===== src/rtl/forest_feed_vote.sv =====
// Feeds a 51-bit feature vector, assembled from a 7-byte frame, to NUM_TREES tree
// classifiers and majority-votes their 1-bit outputs into a handshaked result.
module forest_feed_vote #(
   parameter int NUM_TREES = 3,
   parameter int EVAL_LAT  = 1
) (
   input  logic                 clk,
   input  logic                 rst_n,
   input  logic [7:0]           s_data,
   input  logic                 s_valid,
   input  logic                 s_last,
   output logic                 s_ready,
   output logic [50:0]          feat,
   input  logic [NUM_TREES-1:0] tree_o,
   output logic                 m_class,
   output logic [3:0]           m_votes,
   output logic                 m_valid,
   input  logic                 m_ready,
   output logic                 err
);

   typedef enum logic [1:0] {
      LOAD = 2'd0,
      EVAL = 2'd1,
      OUT  = 2'd2
   } state_t;

   state_t      r_state;
   logic [2:0]  r_byte_cnt;
   logic [3:0]  r_wait_cnt;
   logic [50:0] r_feat;
   logic        r_class;
   logic [3:0]  r_votes;
   logic        r_valid;
   logic        r_err;
   logic [3:0]  w_votes;
   logic        w_class;

   function automatic logic [3:0] f_popcount(input logic [NUM_TREES-1:0] v);
      logic [3:0] c;
      c = 4'd0;
      for (int k = 0; k < NUM_TREES; k++) begin
         c = c + {3'd0, v[k]};
      end
      return c;
   endfunction

   // Strict majority: a tie on an even tree count resolves to class 0.
   assign w_votes = f_popcount(tree_o);
   assign w_class = ({1'b0, w_votes} << 1) > 5'(NUM_TREES);

   // Frame assembly, evaluation wait and result hold in one state machine.
   always_ff @(posedge clk or negedge rst_n) begin
      if (!rst_n) begin
         r_state    <= LOAD;
         r_byte_cnt <= 3'd0;
         r_wait_cnt <= 4'd0;
         r_feat     <= 51'd0;
         r_class    <= 1'b0;
         r_votes    <= 4'd0;
         r_valid    <= 1'b0;
         r_err      <= 1'b0;
      end else begin
         r_err <= 1'b0;
         case (r_state)
            LOAD: begin
               if (s_valid) begin
                  if (r_byte_cnt == 3'd6) begin
                     r_feat[50:48] <= s_data[2:0];
                     r_byte_cnt    <= 3'd0;
                     if (s_last) begin
                        r_state    <= EVAL;
                        r_wait_cnt <= 4'd0;
                     end else begin
                        r_err <= 1'b1;
                     end
                  end else begin
                     for (int k = 0; k < 6; k++) begin
                        if (r_byte_cnt == 3'(k)) begin
                           r_feat[8*k +: 8] <= s_data;
                        end
                     end
                     if (s_last) begin
                        r_err      <= 1'b1;
                        r_byte_cnt <= 3'd0;
                     end else begin
                        r_byte_cnt <= r_byte_cnt + 3'd1;
                     end
                  end
               end
            end
            EVAL: begin
               if (r_wait_cnt == 4'(EVAL_LAT - 1)) begin
                  r_votes    <= w_votes;
                  r_class    <= w_class;
                  r_valid    <= 1'b1;
                  r_wait_cnt <= 4'd0;
                  r_state    <= OUT;
               end else begin
                  r_wait_cnt <= r_wait_cnt + 4'd1;
               end
            end
            OUT: begin
               if (m_ready) begin
                  r_valid <= 1'b0;
                  r_state <= LOAD;
               end
            end
            default: begin
               r_valid <= 1'b0;
               r_state <= LOAD;
            end
         endcase
      end
   end

   assign s_ready = (r_state == LOAD);
   assign feat    = r_feat;
   assign m_class = r_class;
   assign m_votes = r_votes;
   assign m_valid = r_valid;
   assign err     = r_err;

endmodule


===== config.mk =====
export PLATFORM = ihp-sg13g2
export DESIGN_NAME = forest_feed_vote
export DESIGN_NICKNAME = d
export VERILOG_FILES = /design/src/rtl/forest_feed_vote.sv
export SDC_FILE = /design/constraint.sdc
export NUM_CORES = 1
export LEC_CHECK = 0
export ABC_AREA = 0
export ABC_CLOCK_PERIOD_IN_PS = 920
export BUFFER_PORTS_ARGS = -buffer_cell sg13g2_buf_2
export CAP_MARGIN = 20
export CORE_ASPECT_RATIO = 0.7
export CORE_MARGIN = 20
export CORE_UTILIZATION = 35
export CTS_CLUSTER_SIZE = 6
export DETAILED_ROUTE_END_ITERATION = 16
export GPL_ROUTABILITY_DRIVEN = 0
export SYNTH_ARGS = -nofsm -noshare
export SYNTH_HDL_FRONTEND = slang
export SYNTH_SLANG_ARGS = --single-unit

===== constraint.sdc =====
create_clock -name clk -period 0.92 [get_ports clk]
set_input_delay 0.138 -clock clk [delete_from_list [all_inputs] [get_ports clk]]
set_output_delay 0.138 -clock clk [all_outputs]
set_load 0.03 [all_outputs]

* Word-level counts from Yosys, hierarchy flattened *
Cells that the tools add are included.

word-level totals
  flip-flop bits (word level) = 67
  bits of input ports = 16
  word-level logic and storage cells = 71

operators by class
  add/subtract/negate cells = 4
  $lt $le $gt $ge = 1
  equal/unequal tests = 13
  mux-type cells = 21
  bitwise gates (word level) = 2
  reductions and logical operators = 16

operators with widths
  kind                   count
  $reduce_and A4 Y1      7
  $mux W4                4
  $mux W2                5
  $eq A3 B3 Y1 const B   3
  $ne A2 B2 Y1 const B   4
  $pmux W4 S2            1
  $mux W1                7
  $eq A3 B2 Y1 const B   2
  $mux W3                2
  $pmux W2 S3            1
  $reduce_and A3 Y1      2
  $reduce_and A5 Y1      1
  $add A4 B1 Y4 const B  1
  $gt A4 B2 Y1 const B   1
  $logic_not A4 Y1       1
  $reduce_and A2 Y1      2
  $add A2 B1 Y3          1
  $add A3 B1 Y3 const B  1
  $eq A3 B1 Y1 const B   1
  $logic_not A3 Y1       1
  $pmux W1 S3            1
  $add A1 B1 Y2          1
  $eq A2 B1 Y1 const B   1
  $eq A2 B2 Y1 const B   1
  other kinds (4)        5

* Depth between registers and ports, before layout *
Gate-level depths: netlist of the first run.

  depth after elaboration = 4
  mapped depth = 6
  mapped depth without buffers = 4

* Least setup slack after synthesis of the first run *
OpenSTA, ideal clock, no wires.

  path type = reg-to-reg
  start point = register r_state[0]
  end point = register r_feat[40] (netlist: feat[40])
  arrival = 0.976 ns
  slack = -0.178 ns
  stages on the path, launching flop included = 5
  path buffers = 0
  clock period less this slack = 1.098 ns
  cells stage by stage = dfrbpq_1 > nor2_2 > nand3_1 > nor2_2 > mux2_1

on the way
  word-level cells in the longest chain between the ends = 2

RTL lines
  what                             line  RTL
  from (decl)                      28    state_t r_state;
  from (signal assigned)           55    r_state <= LOAD;
  from (signal assigned)           72    r_state <= EVAL;
  from (signal assigned)           98    r_state <= OUT;
  $logic_not A2 Y1                 --
  net s_ready                      12    output logic s_ready,
  $reduce_and A4 Y1 (no line)      --
  to (signal, indexed assignment)  80    r_feat[8*k +: 8] <= s_data;
  to (decl)                        31    logic [50:0] r_feat;

The timed path passes the listed nets, and every way through them passes these cells.
A chain may end at the register's enable or synchronous reset.

* Worst setup path in the final report of the first run *
  start point = register r_state[0]
  end point = register r_feat[41] (netlist: feat[41])

on the way
  word-level cells in the longest chain between the ends = 2

RTL lines
  what                         line  RTL
  $logic_not A2 Y1             65    case (r_state)
  $reduce_and A4 Y1 (no line)  --

Every way passes these cells.

==> impl_results.md, run 1 <==
- Failing checks: fanout limit, setup timing
- DRT iter0 DRCs: 70
- End of the worst register-to-register path: feat[41]$_DFFE_PN0P_
- Max-fanout violation count: 1
- Largest net degree at the start of global routing: 17
- Drt via density: 5.593
- WP data required: 1.09 ns
- Share of synthesized area occupied by flip-flops and latches: 64.89%
- Clock buffer depth: 2
- Slew @ Worst Pin: 0.2562 ns
- Max frequency: 0.9696 GHz
- Port Buffers: roughly 70
- RSZ-0062 raised after global routing: yes
- Rel. slew slack: 89.78%
- Die area: 24950 um^2
- Reg clk slew, reported paths: ~0.03 ns
- Setup CP Type: reg -> reg
- Worst reg2reg startpoint: r_state[0]$_DFFE_PN0P_
- Crit start category: flop
- Fin crit share: 112.1%
- Core box area: 13250 um^2
- Initial antenna violation count: 0
- WL final: 10240 um
- CTS Root Cell: buf_8
- Ant. Diodes: 0
- I/O Pins: 75
- Ratio of cells with drive above 1 in the final layout: a little under two fifths
- Tap Cells: 0
- Leakage power: 469.4 nW
- Setup WS post-layout: -0.1114 ns
- Initial Utilization: 36.48%
- Drt pass-1 iters: 4
- Worst hold margin: 0.07668 ns
- Mapped Cells: 190
- CP cell instances: nor2_2, nand3_1, buf_2, nor2_2, buf_8, mux2_1
- Number of global-route vias before repair: 2054
- CTS tree: built
- First-pass GRT wire length: 15180 um
- Yosys warnings: 1
- Worst Hold Launch: m_ready
- CTS buffer count: 17
- Chip height: roughly 140 um
- DP Wirelength: 7755 um
- Final Hold Vio Count: 0
- Status: finished with violations
- WL/cell: 31.12 um
- Crit path time final: 1.031 ns
- CTS H-tree lvls: 4
- DR vias: 1840
- CP max stage delay: 0.19 ns
- Die Wd: 180.4 um
- DRT antenna net count: 0
- Slowest cell on crit path: dfrbpq_2
- Worst hold stages: 3
- HP Class: in -> reg
- Max IR drop VDD: 0.01856 V
- Crit-path max FO: 5
- Most common cell on crit path: nor2_2
- Power per cell area: 1899 nW/um^2
- Critical path arrival: roughly 1.2 ns
- Total clock sinks: 64
- Yosys reg bits: 64
- Synthesized area: around 4800 um^2
- Final Skew: 0.005723 ns
- FF-to-FF path depth: 6
- Congestion Overflow GR: 0
- Final Util: around half
- FP Rows: 25
- Syn_area_per_cell: 25.43 um^2
- Netlist cell types: 30
- Area Growth Syn to Fin: 40.26%
- Number of nets in the layout: 332
- DRC viols: 0
- Crit. End Element: flop
- # setup viols final: 44
- All-Layer GR Usage: 5.639%
- Hold Path Sink: r_state[1]$_DFFE_PN0P_
- Max cap viols: 0
- Pins Over Slew Limit: 0
- Worst-skew pair later-pin latency: 0.29 ns
- Register-to-Register Setup Slack: -0.11 ns
## critical path: cells and delay by family, from the launching register on
family        cells  cell delay [ns]
mux               1             0.15
flops             1             0.19
simple gates      3             0.32
buf+inv           2             0.24
## cell usage in the layout, fill, tap and decap left out, drive strengths merged, types with 2 or more instances in the layout
master / count
buf: 147
dfrbpq: 64
mux2: 55
nor2: 9
o21ai: 7
nand2: 7
inv: 6
a21o: 5
a21oi: 4
nor3: 4
nand3b: 3
xnor2: 2
nand3: 2
tielo: 2
nor2b: 2
nor4: 2
## state kept, by name, indices dropped and copies added (netlist names)
name / flops
m_class: 1
m_valid: 1
m_votes: 1
r_wait_cnt: 4
r_byte_cnt: 3
err: 1
r_state: 2
feat: 51
## report_power, final
part | switching [mW] | internal [mW]
Clock | 1.02 | 2.78
Combinational | 1.85 | 1.55
Sequential | 0.395 | 5.27
Total | 3.27 | 9.60
## cell usage after synthesis
cell      count  area [um^2]
and3_1        1        12.70
nand2_1       5        36.29
nand3_1       2        18.14
mux2_1       55        997.9
or4_1         1        14.52
and4_2        1        16.33
nand2_2       2        21.77
nor4_1        1        10.89
o21ai_1       7        63.50
and2_1        1        9.072
xor2_1        1        14.52
nor3_1        3        27.22
a21oi_1       4        36.29
buf_2         4        36.29
nand4_1       1        10.89
or2_1         1        9.072
tielo         1        7.258
buf_8         1        23.59
nor3_2        1        16.33
nand3b_1      3        38.10
inv_1         6        32.66
nor2b_1       2        18.14
dfrbpq_1     64         3135
nor2_1        7        50.80
a21o_1        5        63.50
nor4_2        1        21.77
nand2b_1      1        9.072
nor2_2        2        21.77
xnor2_1       2        29.03
buf_1         4        29.03
## stage by stage
step | worst slack [ns] | setup TNS, ns | cell area (um^2) | instances | total power [mW]
after global routing | -0.1626 | -3.617 | 6777 | 329 | 13.34
after floorplan | -0.1555 | -2.778 | 4848 | 191 | 7.625
final | -0.1114 | -1.618 | 6777 | 329 | 12.87
after CTS | -0.06439 | -0.8270 | 6692 | 325 | 12.90
after global placement | -0.05722 | -1.554 | 5793 | 293 | 8.976
after detailed placement | -0.06898 | -1.875 | 5793 | 293 | 9.019
## final cells by class
type | count | area, um^2
clock buffer | 32 | 858.2
fill | 695 | 6468
inverter | 6 | 32.66
multi-input combinational | 110 | 1591
sequential | 64 | 3143
tie | 2 | 14.52
timing repair buffer | 115 | 1138
## cell families after synthesis
group / Yosys count / synth area share (%)
other: 1 / 0.1502
multiplexers: 55 / 20.65
flip-flops: 64 / 64.89
AO/OA/AOI/OAI: 16 / 3.380
buffers and inverters: 15 / 2.516
AND/OR/NAND/NOR: 36 / 7.510
XOR/XNOR: 3 / 0.9012
## worst max-delay path by stage
stage	cells after the start	slack [ns]	startpoint	endpoint
after floorplan	4	-0.16	r_state[1]$_DFFE_PN0P_	feat[40]$_DFFE_PN0P_
after global placement	4	-0.06	r_byte_cnt[0]$_DFFE_PN0P_	feat[40]$_DFFE_PN0P_
after detailed placement	5	-0.07	r_byte_cnt[1]$_DFFE_PN0P_	feat[11]$_DFFE_PN0P_
after CTS	5	-0.06	r_state[1]$_DFFE_PN0P_	feat[48]$_DFFE_PN0P_
after global routing	6	-0.16	r_state[0]$_DFFE_PN0P_	feat[41]$_DFFE_PN0P_
final	6	-0.11	r_state[0]$_DFFE_PN0P_	feat[41]$_DFFE_PN0P_
## timing repair
action                     4_1_cts  5_1_grt
hold buffers                     0        0
pin swaps                        2        7
setup endpoints to repair       41       60
setup buffers                    0        5
gates resized for setup          8        9
## per-layer routing
metal | global-route usage (%) | vias up | wire length [um]
Metal1 | - | 987 | -
Metal2 | 13.37 | 825 | 5407
Metal3 | 9.614 | 28 | 4707
Metal4 | 0 | 0 | 123
Metal5 | 0 | - | 0
Note: power is estimated with default switching activity, not from simulation.
==> run 2: changes to the inputs <==
- ABC_CLOCK_PERIOD_IN_PS: 920 -> 1200
- HOLD_SLACK_MARGIN: default -> 0.12
- SLEW_MARGIN: default -> 20
- clock period: 0.92 -> 1.2 ns (I/O delays scaled with it)
==> impl_results.md, run 2 (same netlist as run 1, synthesis figures left out) <==
- Status: finished with violations
- Failing checks: fanout limit
- RSZ-0062 raised after global routing: no
- Tap Cells: 0 (unchanged)
- Reg power frac: 45.7% (+1.7 points)
- Rel. slew slack: 89.34% (-0.44 points)
- Drt pass-1 iters: 4 (unchanged)
- Register-to-Register Setup Slack: 0.08 ns (+0.19 ns)
- I/O Pins: 75 (unchanged)
- Max-fanout violation count: 1 (unchanged)
- Most frequent cells in the layout: 75 x buf_2, 64 x dfrbpq_1, 55 x mux2_1
- Setup WS post-layout: 0.08186 ns (+0.1932 ns)
- Slew @ Worst Pin: 0.2672 ns (+0.01098 ns)
- Clock buffer depth: 2 (unchanged)
- Worst reg2reg startpoint: r_byte_cnt[2]$_DFFE_PN0P_
- Leakage power: 481.4 nW (+2.6%)
- Crit. End Element: flop
- WP data required: 1.37 ns (+0.28 ns)
- Setup tns final: 0 ns (+1.618 ns)
- CTS buffer count: 17 (unchanged)
- HP Class: in -> reg
- Pins Over Slew Limit: 0 (unchanged)
- DRT iter0 DRCs: 84 (+20%)
- End of the worst register-to-register path: feat[31]$_DFFE_PN0P_
- All-Layer GR Usage: 5.517% (-0.12 points)
- Final Skew: 0.01412 ns (+0.008399 ns)
- Die Wd: 180.4 um (unchanged)
- Power Internal: 7.082 mW (-26%)
- DP Worst Slack: 0.04841 ns (+0.1174 ns)
- Max cap viols: 0 (unchanged)
- P_sw: 2.415 mW (-26%)
- Die area: 24950 um^2 (unchanged)
- Comb pwr share: 25.6% (-0.8 points)
- CTS H-tree lvls: 4 (unchanged)
- First-pass GRT wire length: 14710 um (-3.1%)
- Grt peak-use layer: Metal2
- Largest net degree at the start of global routing: 17 (unchanged)
- Switching Share: 25.42% (about the same)
- Initial antenna violation count: 0 (unchanged)
- Ant. Diodes: 0 (unchanged)
- Port Buffers: 72 (unchanged)
- Worst hold stages: 2 (-1)
- Drt via density: 5.854 (+4.7%)
- CTS tree: built
- Number of global-route vias before repair: 1966 (-4.3%)
- DR vias: 1762 (-4.2%)
- Metal4 global-route usage: 0% (unchanged)
- Crit-path max FO: 8 (+3)
- Total clock sinks: 64 (unchanged)
- Commonest non-fill, non-tap cell in the layout: buf_2
- Final Hold Vio Count: 0 (unchanged)
- DRC viols: 0 (unchanged)
- Initial Utilization: 36.48% (unchanged)
- FF-to-FF path depth: 4 (-2)
- Area Growth Syn to Fin: 33.91%
- Crit path time final: 1.118 ns (+0.08675 ns)
- Critical path arrival: 1.29 ns (+0.09 ns)
- Congestion Overflow GR: 0 (unchanged)
- Reg clk slew, reported paths: 0.03 ns (about the same)
- Hold Path Sink: feat[48]$_DFFE_PN0P_
- Post_cts resized: 0 (-8)
- Metal2 usage: 12.54% (-0.83 points)
- WL/cell: 32.66 um (+4.9%)
- WL final: 9830 um (-4.0%)
- CTS Root Cell: buf_8
- Ratio of cells with drive above 1 in the final layout: 33.89% (-3.2 points)
- Max frequency: 0.8943 GHz (-7.8%)
- Clk pwr share: 28.7% (-0.8 points)
- Max reg flops: 51 (unchanged)
- Setup CP Type: reg -> reg
- Worst-skew pair later-pin latency: 0.30 ns (about the same)
- Crit start category: flop
- Chip height: 138.3 um (unchanged)
- Max IR drop VDD: 0.02158 V (+16%)
- Core box area: 13250 um^2 (unchanged)
- DP Wirelength: 7679 um (-0.97%)
- Number of nets in the layout: 319 (-3.9%)
- Power per cell area: 1468 nW/um^2 (-23%)
- DRT antenna net count: 0 (unchanged)
- # setup viols final: 0 (-100%)
- GR Util Metal3: 9.819% (+0.21 points)
- FP Rows: 25 (unchanged)
- Fin crit share: 93.18% (-19 points)
- Worst Hold Launch: s_data[0]
[run 2: changes by cell type in the layout (fill, tap and decap cells not counted), moves of 2 or more]
cell,before,now
dfrbpq_1,60,64
nand2_1,3,5
dfrbpq_2,4,0
dlygate4sd3_1,0,7
nand2_2,4,2
buf_1,41,17
buf_8,10,2
buf_2,78,75
[run 2: worst max-delay path by stage]
stage / to / slack [ns] / startpoint
4_1_cts: feat[29]$_DFFE_PN0P_ / 0.08 / r_byte_cnt[2]$_DFFE_PN0P_
6_report: feat[31]$_DFFE_PN0P_ / 0.08 / r_byte_cnt[2]$_DFFE_PN0P_
3_5_place_dp: feat[26]$_DFFE_PN0P_ / 0.05 / s_valid
3_3_place_gp: feat[28]$_DFFE_PN0P_ / 0.07 / s_valid
5_1_grt: feat[30]$_DFFE_PN0P_ / 0.02 / r_byte_cnt[2]$_DFFE_PN0P_
2_1_floorplan: feat[40]$_DFFE_PN0P_ / 0.10 / r_state[0]$_DFFE_PN0P_
[run 2: cell type report]
| type | instances | area, um^2 |
|---|---|---|
| Inverter | 6 | 32.66 |
| Sequential cell | 64 | 3135 |
| Fill cell | 719 | 6775 |
| Multi-Input combinational cell | 110 | 1568 |
| Clock buffer | 17 | 749.3 |
| Timing Repair Buffer | 102 | 970.7 |
| Tie cell | 2 | 14.52 |
[run 2: per-stage QoR]
step	total power, mW	cell area (um^2)	hold WS [ns]	util [%]	std cells
after floorplan	5.840	4839	0.2770	-	191
after global placement	6.798	5599	0.2999	42.27	276
after detailed placement	6.839	5607	0.3085	42.33	277
after CTS	9.601	6470	0.1226	48.85	301
after global routing	9.850	6470	0.1214	48.85	301
final	9.497	6470	0.1351	48.85	301
[run 2: worst max-delay path, stage by stage, from the launching register on]
cell	delay [ns]
dfrbpq_1	0.24
nor4_2	0.27
and3_1	0.18
buf_4	0.14
mux2_1	0.17
[run 2: power groups by stage]
stage / registers, mW / clock network (mW) / logic [mW]
2_1_floorplan: 4.99 / 0 / 0.849
3_3_place_gp: 4.37 / 0 / 2.43
3_5_place_dp: 4.36 / 0 / 2.47
4_1_cts: 4.36 / 2.76 / 2.48
5_1_grt: 4.41 / 2.85 / 2.59
6_report: 4.34 / 2.73 / 2.43
[run 2: repair_timing]
item,CTS,global route
setup buffers,0,0
hold buffers,7,0
endpoints found under the hold margin,21,0
[run 2: per-layer routing]
| metal | routed length (um) | up-vias |
|---|---|---|
| Metal3 | 4915 | 11 |
| Metal2 | 4855 | 808 |
| Metal1 | - | 943 |
| Metal4 | 59 | 0 |
| Metal5 | 0 | - |
==> run 3: changes to the inputs <==
- RECOVER_POWER: default -> 100
==> impl_results.md, run 3 (same netlist as run 1, synthesis figures left out) <==
- P_sw: 2.395 mW (-0.81%)
- Commonest non-fill, non-tap cell in the layout: buf_1
- WL/cell: 32.42 um (-0.74%)
- Crit-path max FO: 8 (unchanged)
- Critical path arrival: 1.28 ns (about the same)
- Rel. slew slack: 89.56% (+0.21 points)
- CTS H-tree lvls: 4 (unchanged)
- Total clock sinks: 64 (unchanged)
- Drt via density: 5.844 (-0.17%)
- Largest net degree at the start of global routing: 17 (unchanged)
- Switching Share: 25.79% (+0.37 points)
- Crit start category: flop
- Metal3 WL post-DR: 4926 um (+0.22%)
- Number of nets in the layout: 319 (unchanged)
- WP data required: 1.36 ns (about the same)
- Post-CTS setup buffer count: 0 (unchanged)
- FP Rows: 25 (unchanged)
- Uppermost routed layer: Metal4
- Max cap viols: 0 (unchanged)
- Status: finished with violations
- Reg clk slew, reported paths: 0.03 ns (about the same)
- HP Class: in -> reg
- Worst Hold Launch: s_data[0]
- Number of fill cells in the layout: 737 (+2.5%)
- Drt pass-1 iters: 4 (unchanged)
- Initial antenna violation count: 0 (unchanged)
- Die area: 24950 um^2 (unchanged)
- First-pass GRT wire length: 14710 um (unchanged)
- Setup tns final: 0 ns (unchanged)
- Most frequent cells in the layout: 79 x buf_1, 64 x dfrbpq_1, 55 x mux2_1
- Final Util: 47.81% (-1.0 points)
- CTS tree: built
- DRT iter0 DRCs: 70 (-17%)
- WL final: 9757 um (-0.74%)
- Failing checks: fanout limit
- Wire length on Metal2: 4786 um (-1.4%)
- Worst-skew pair later-pin latency: 0.30 ns (about the same)
- Fin crit share: 93.13% (about the same)
- Area Growth Syn to Fin: 31.06%
- Final Skew: 0.01398 ns (-0.0001388 ns)
- Slew @ Worst Pin: 0.2618 ns (-0.005389 ns)
- I/O Pins: 75 (unchanged)
- # setup viols final: 0 (unchanged)
- Pins Over Slew Limit: 0 (unchanged)
- Metal4 routed WL: 44 um (-25%)
- Max frequency: 0.8948 GHz (about the same)
- Core box area: 13250 um^2 (unchanged)
- Final instance area: 6332 um^2 (-2.1%)
- Max IR drop VDD: 0.01893 V (-12%)
- CTS buffer count: 17 (unchanged)
- Tap Cells: 0 (unchanged)
- Comb pwr share: 24.0% (-1.6 points)
- Reg power frac: 46.6% (+0.9 points)
- Placed inst area: 5607 um^2 (unchanged)
- Clk pwr share: 29.4% (+0.7 points)
- Power per cell area: 1466 nW/um^2 (about the same)
- Crit path time final: 1.118 ns (-0.0005326 ns)
- Port Buffers: 72 (unchanged)
- CTS Root Cell: buf_8
- Leakage power: 482.6 nW (+0.24%)
- DRC viols: 0 (unchanged)
- Power Internal: 6.890 mW (-2.7%)
- Worst reg2reg startpoint: r_byte_cnt[2]$_DFFE_PN0P_
- Initial Utilization: 36.48% (unchanged)
- Ant. Diodes: 0 (unchanged)
- Number of global-route vias before repair: 1966 (unchanged)
- Setup CP Type: reg -> reg
- DP Wirelength: 7679 um (unchanged)
- Max reg flops: 51 (unchanged)
- Critical Path Start: r_byte_cnt[2]$_DFFE_PN0P_
- Chip height: 138.3 um (unchanged)
- Clock buffer depth: 2 (unchanged)
- Final Hold Vio Count: 0 (unchanged)
- DRT antenna net count: 0 (unchanged)
- Max-fanout violation count: 1 (unchanged)
- Crit. End Element: flop
- Ratio of cells with drive above 1 in the final layout: 12.62% (-21 points)
- RSZ-0062 raised after global routing: no
- Die Wd: 180.4 um (unchanged)
- All-Layer GR Usage: 5.517% (unchanged)
- Congestion Overflow GR: 0 (unchanged)
- DR vias: 1759 (-0.17%)
run 3: changes by cell type in the layout (fill, tap and decap cells not counted):
| cell | change |
|---|---|
| buf_1 | +62 |
| nor2_2 | -1 |
| and4_2 | -1 |
| nor2_1 | +1 |
| buf_2 | -60 |
| and4_1 | +1 |
| buf_8 | -1 |
| buf_4 | -1 |
run 3: final timing paths:
| path | endpoint | slack [ns] | cells after the start |
|---|---|---|---|
| setup / recovery | feat[2]$_DFFE_PN0P_ | 0.08 | 4 |
| hold / removal | feat[48]$_DFFE_PN0P_ | 0.13 | 2 |
| setup reg to reg | feat[2]$_DFFE_PN0P_ | 0.08 | 4 |
| hold reg to reg | feat[43]$_DFFE_PN0P_ | 0.31 | 1 |
| max in group asynchronous | r_state[1]$_DFFE_PN0P_ | 0.41 | 4 |
| min in group asynchronous | feat[4]$_DFFE_PN0P_ | 0.29 | 2 |
run 3: final cells by class:
type	count	area, um^2	share of cell area, %
Clock buffer	17	749.3	11.83
Inverter	6	32.66	0.5158
Multi-Input combinational cell	110	1562	24.67
Sequential cell	64	3135	49.51
Tie cell	2	14.52	0.2292
Timing Repair Buffer	102	838.3	13.24
run 3: metal layers:
metal	up-vias	track usage (%)
Metal5	-	0
Metal3	14	9.819
Metal2	802	12.54
Metal1	943	-
Metal4	0	0
run 3: timing repair:
| action | 4_1_cts | 5_1_grt |
|---|---|---|
| endpoints found under the hold margin | 21 | 0 |
| resized for setup | 0 | 0 |
| hold buffers | 7 | 0 |
run 3: critical path: stages (launching register included):
cell	delay, ns
dfrbpq_1	0.24
nor4_2	0.27
nand2_2	0.15
buf_2	0.18
mux2_1	0.16
run 3: through the flow:
| stage | power [mW] | worst slack (ns) | hold WS (ns) | instances |
|---|---|---|---|---|
| final | 9.286 | 0.08240 | 0.1347 | 301 |
| after global routing | 9.639 | 0.01296 | 0.1214 | 301 |
| after CTS | 9.601 | 0.07525 | 0.1226 | 301 |
| after detailed placement | 6.839 | 0.04841 | 0.3085 | 277 |
| after global placement | 6.798 | 0.07341 | 0.2999 | 276 |
| after floorplan | 5.840 | 0.1021 | 0.2770 | 191 |
run 3: power by group through the flow:
| stage | combinational [mW] | sequential, mW | clock (mW) |
|---|---|---|---|
| detailed placement | 2.47 | 4.36 | 0 |
| floorplan | 0.849 | 4.99 | 0 |
| global placement | 2.43 | 4.37 | 0 |
| global route | 2.39 | 4.40 | 2.85 |
| CTS | 2.48 | 4.36 | 2.76 |
| finish | 2.23 | 4.33 | 2.73 |
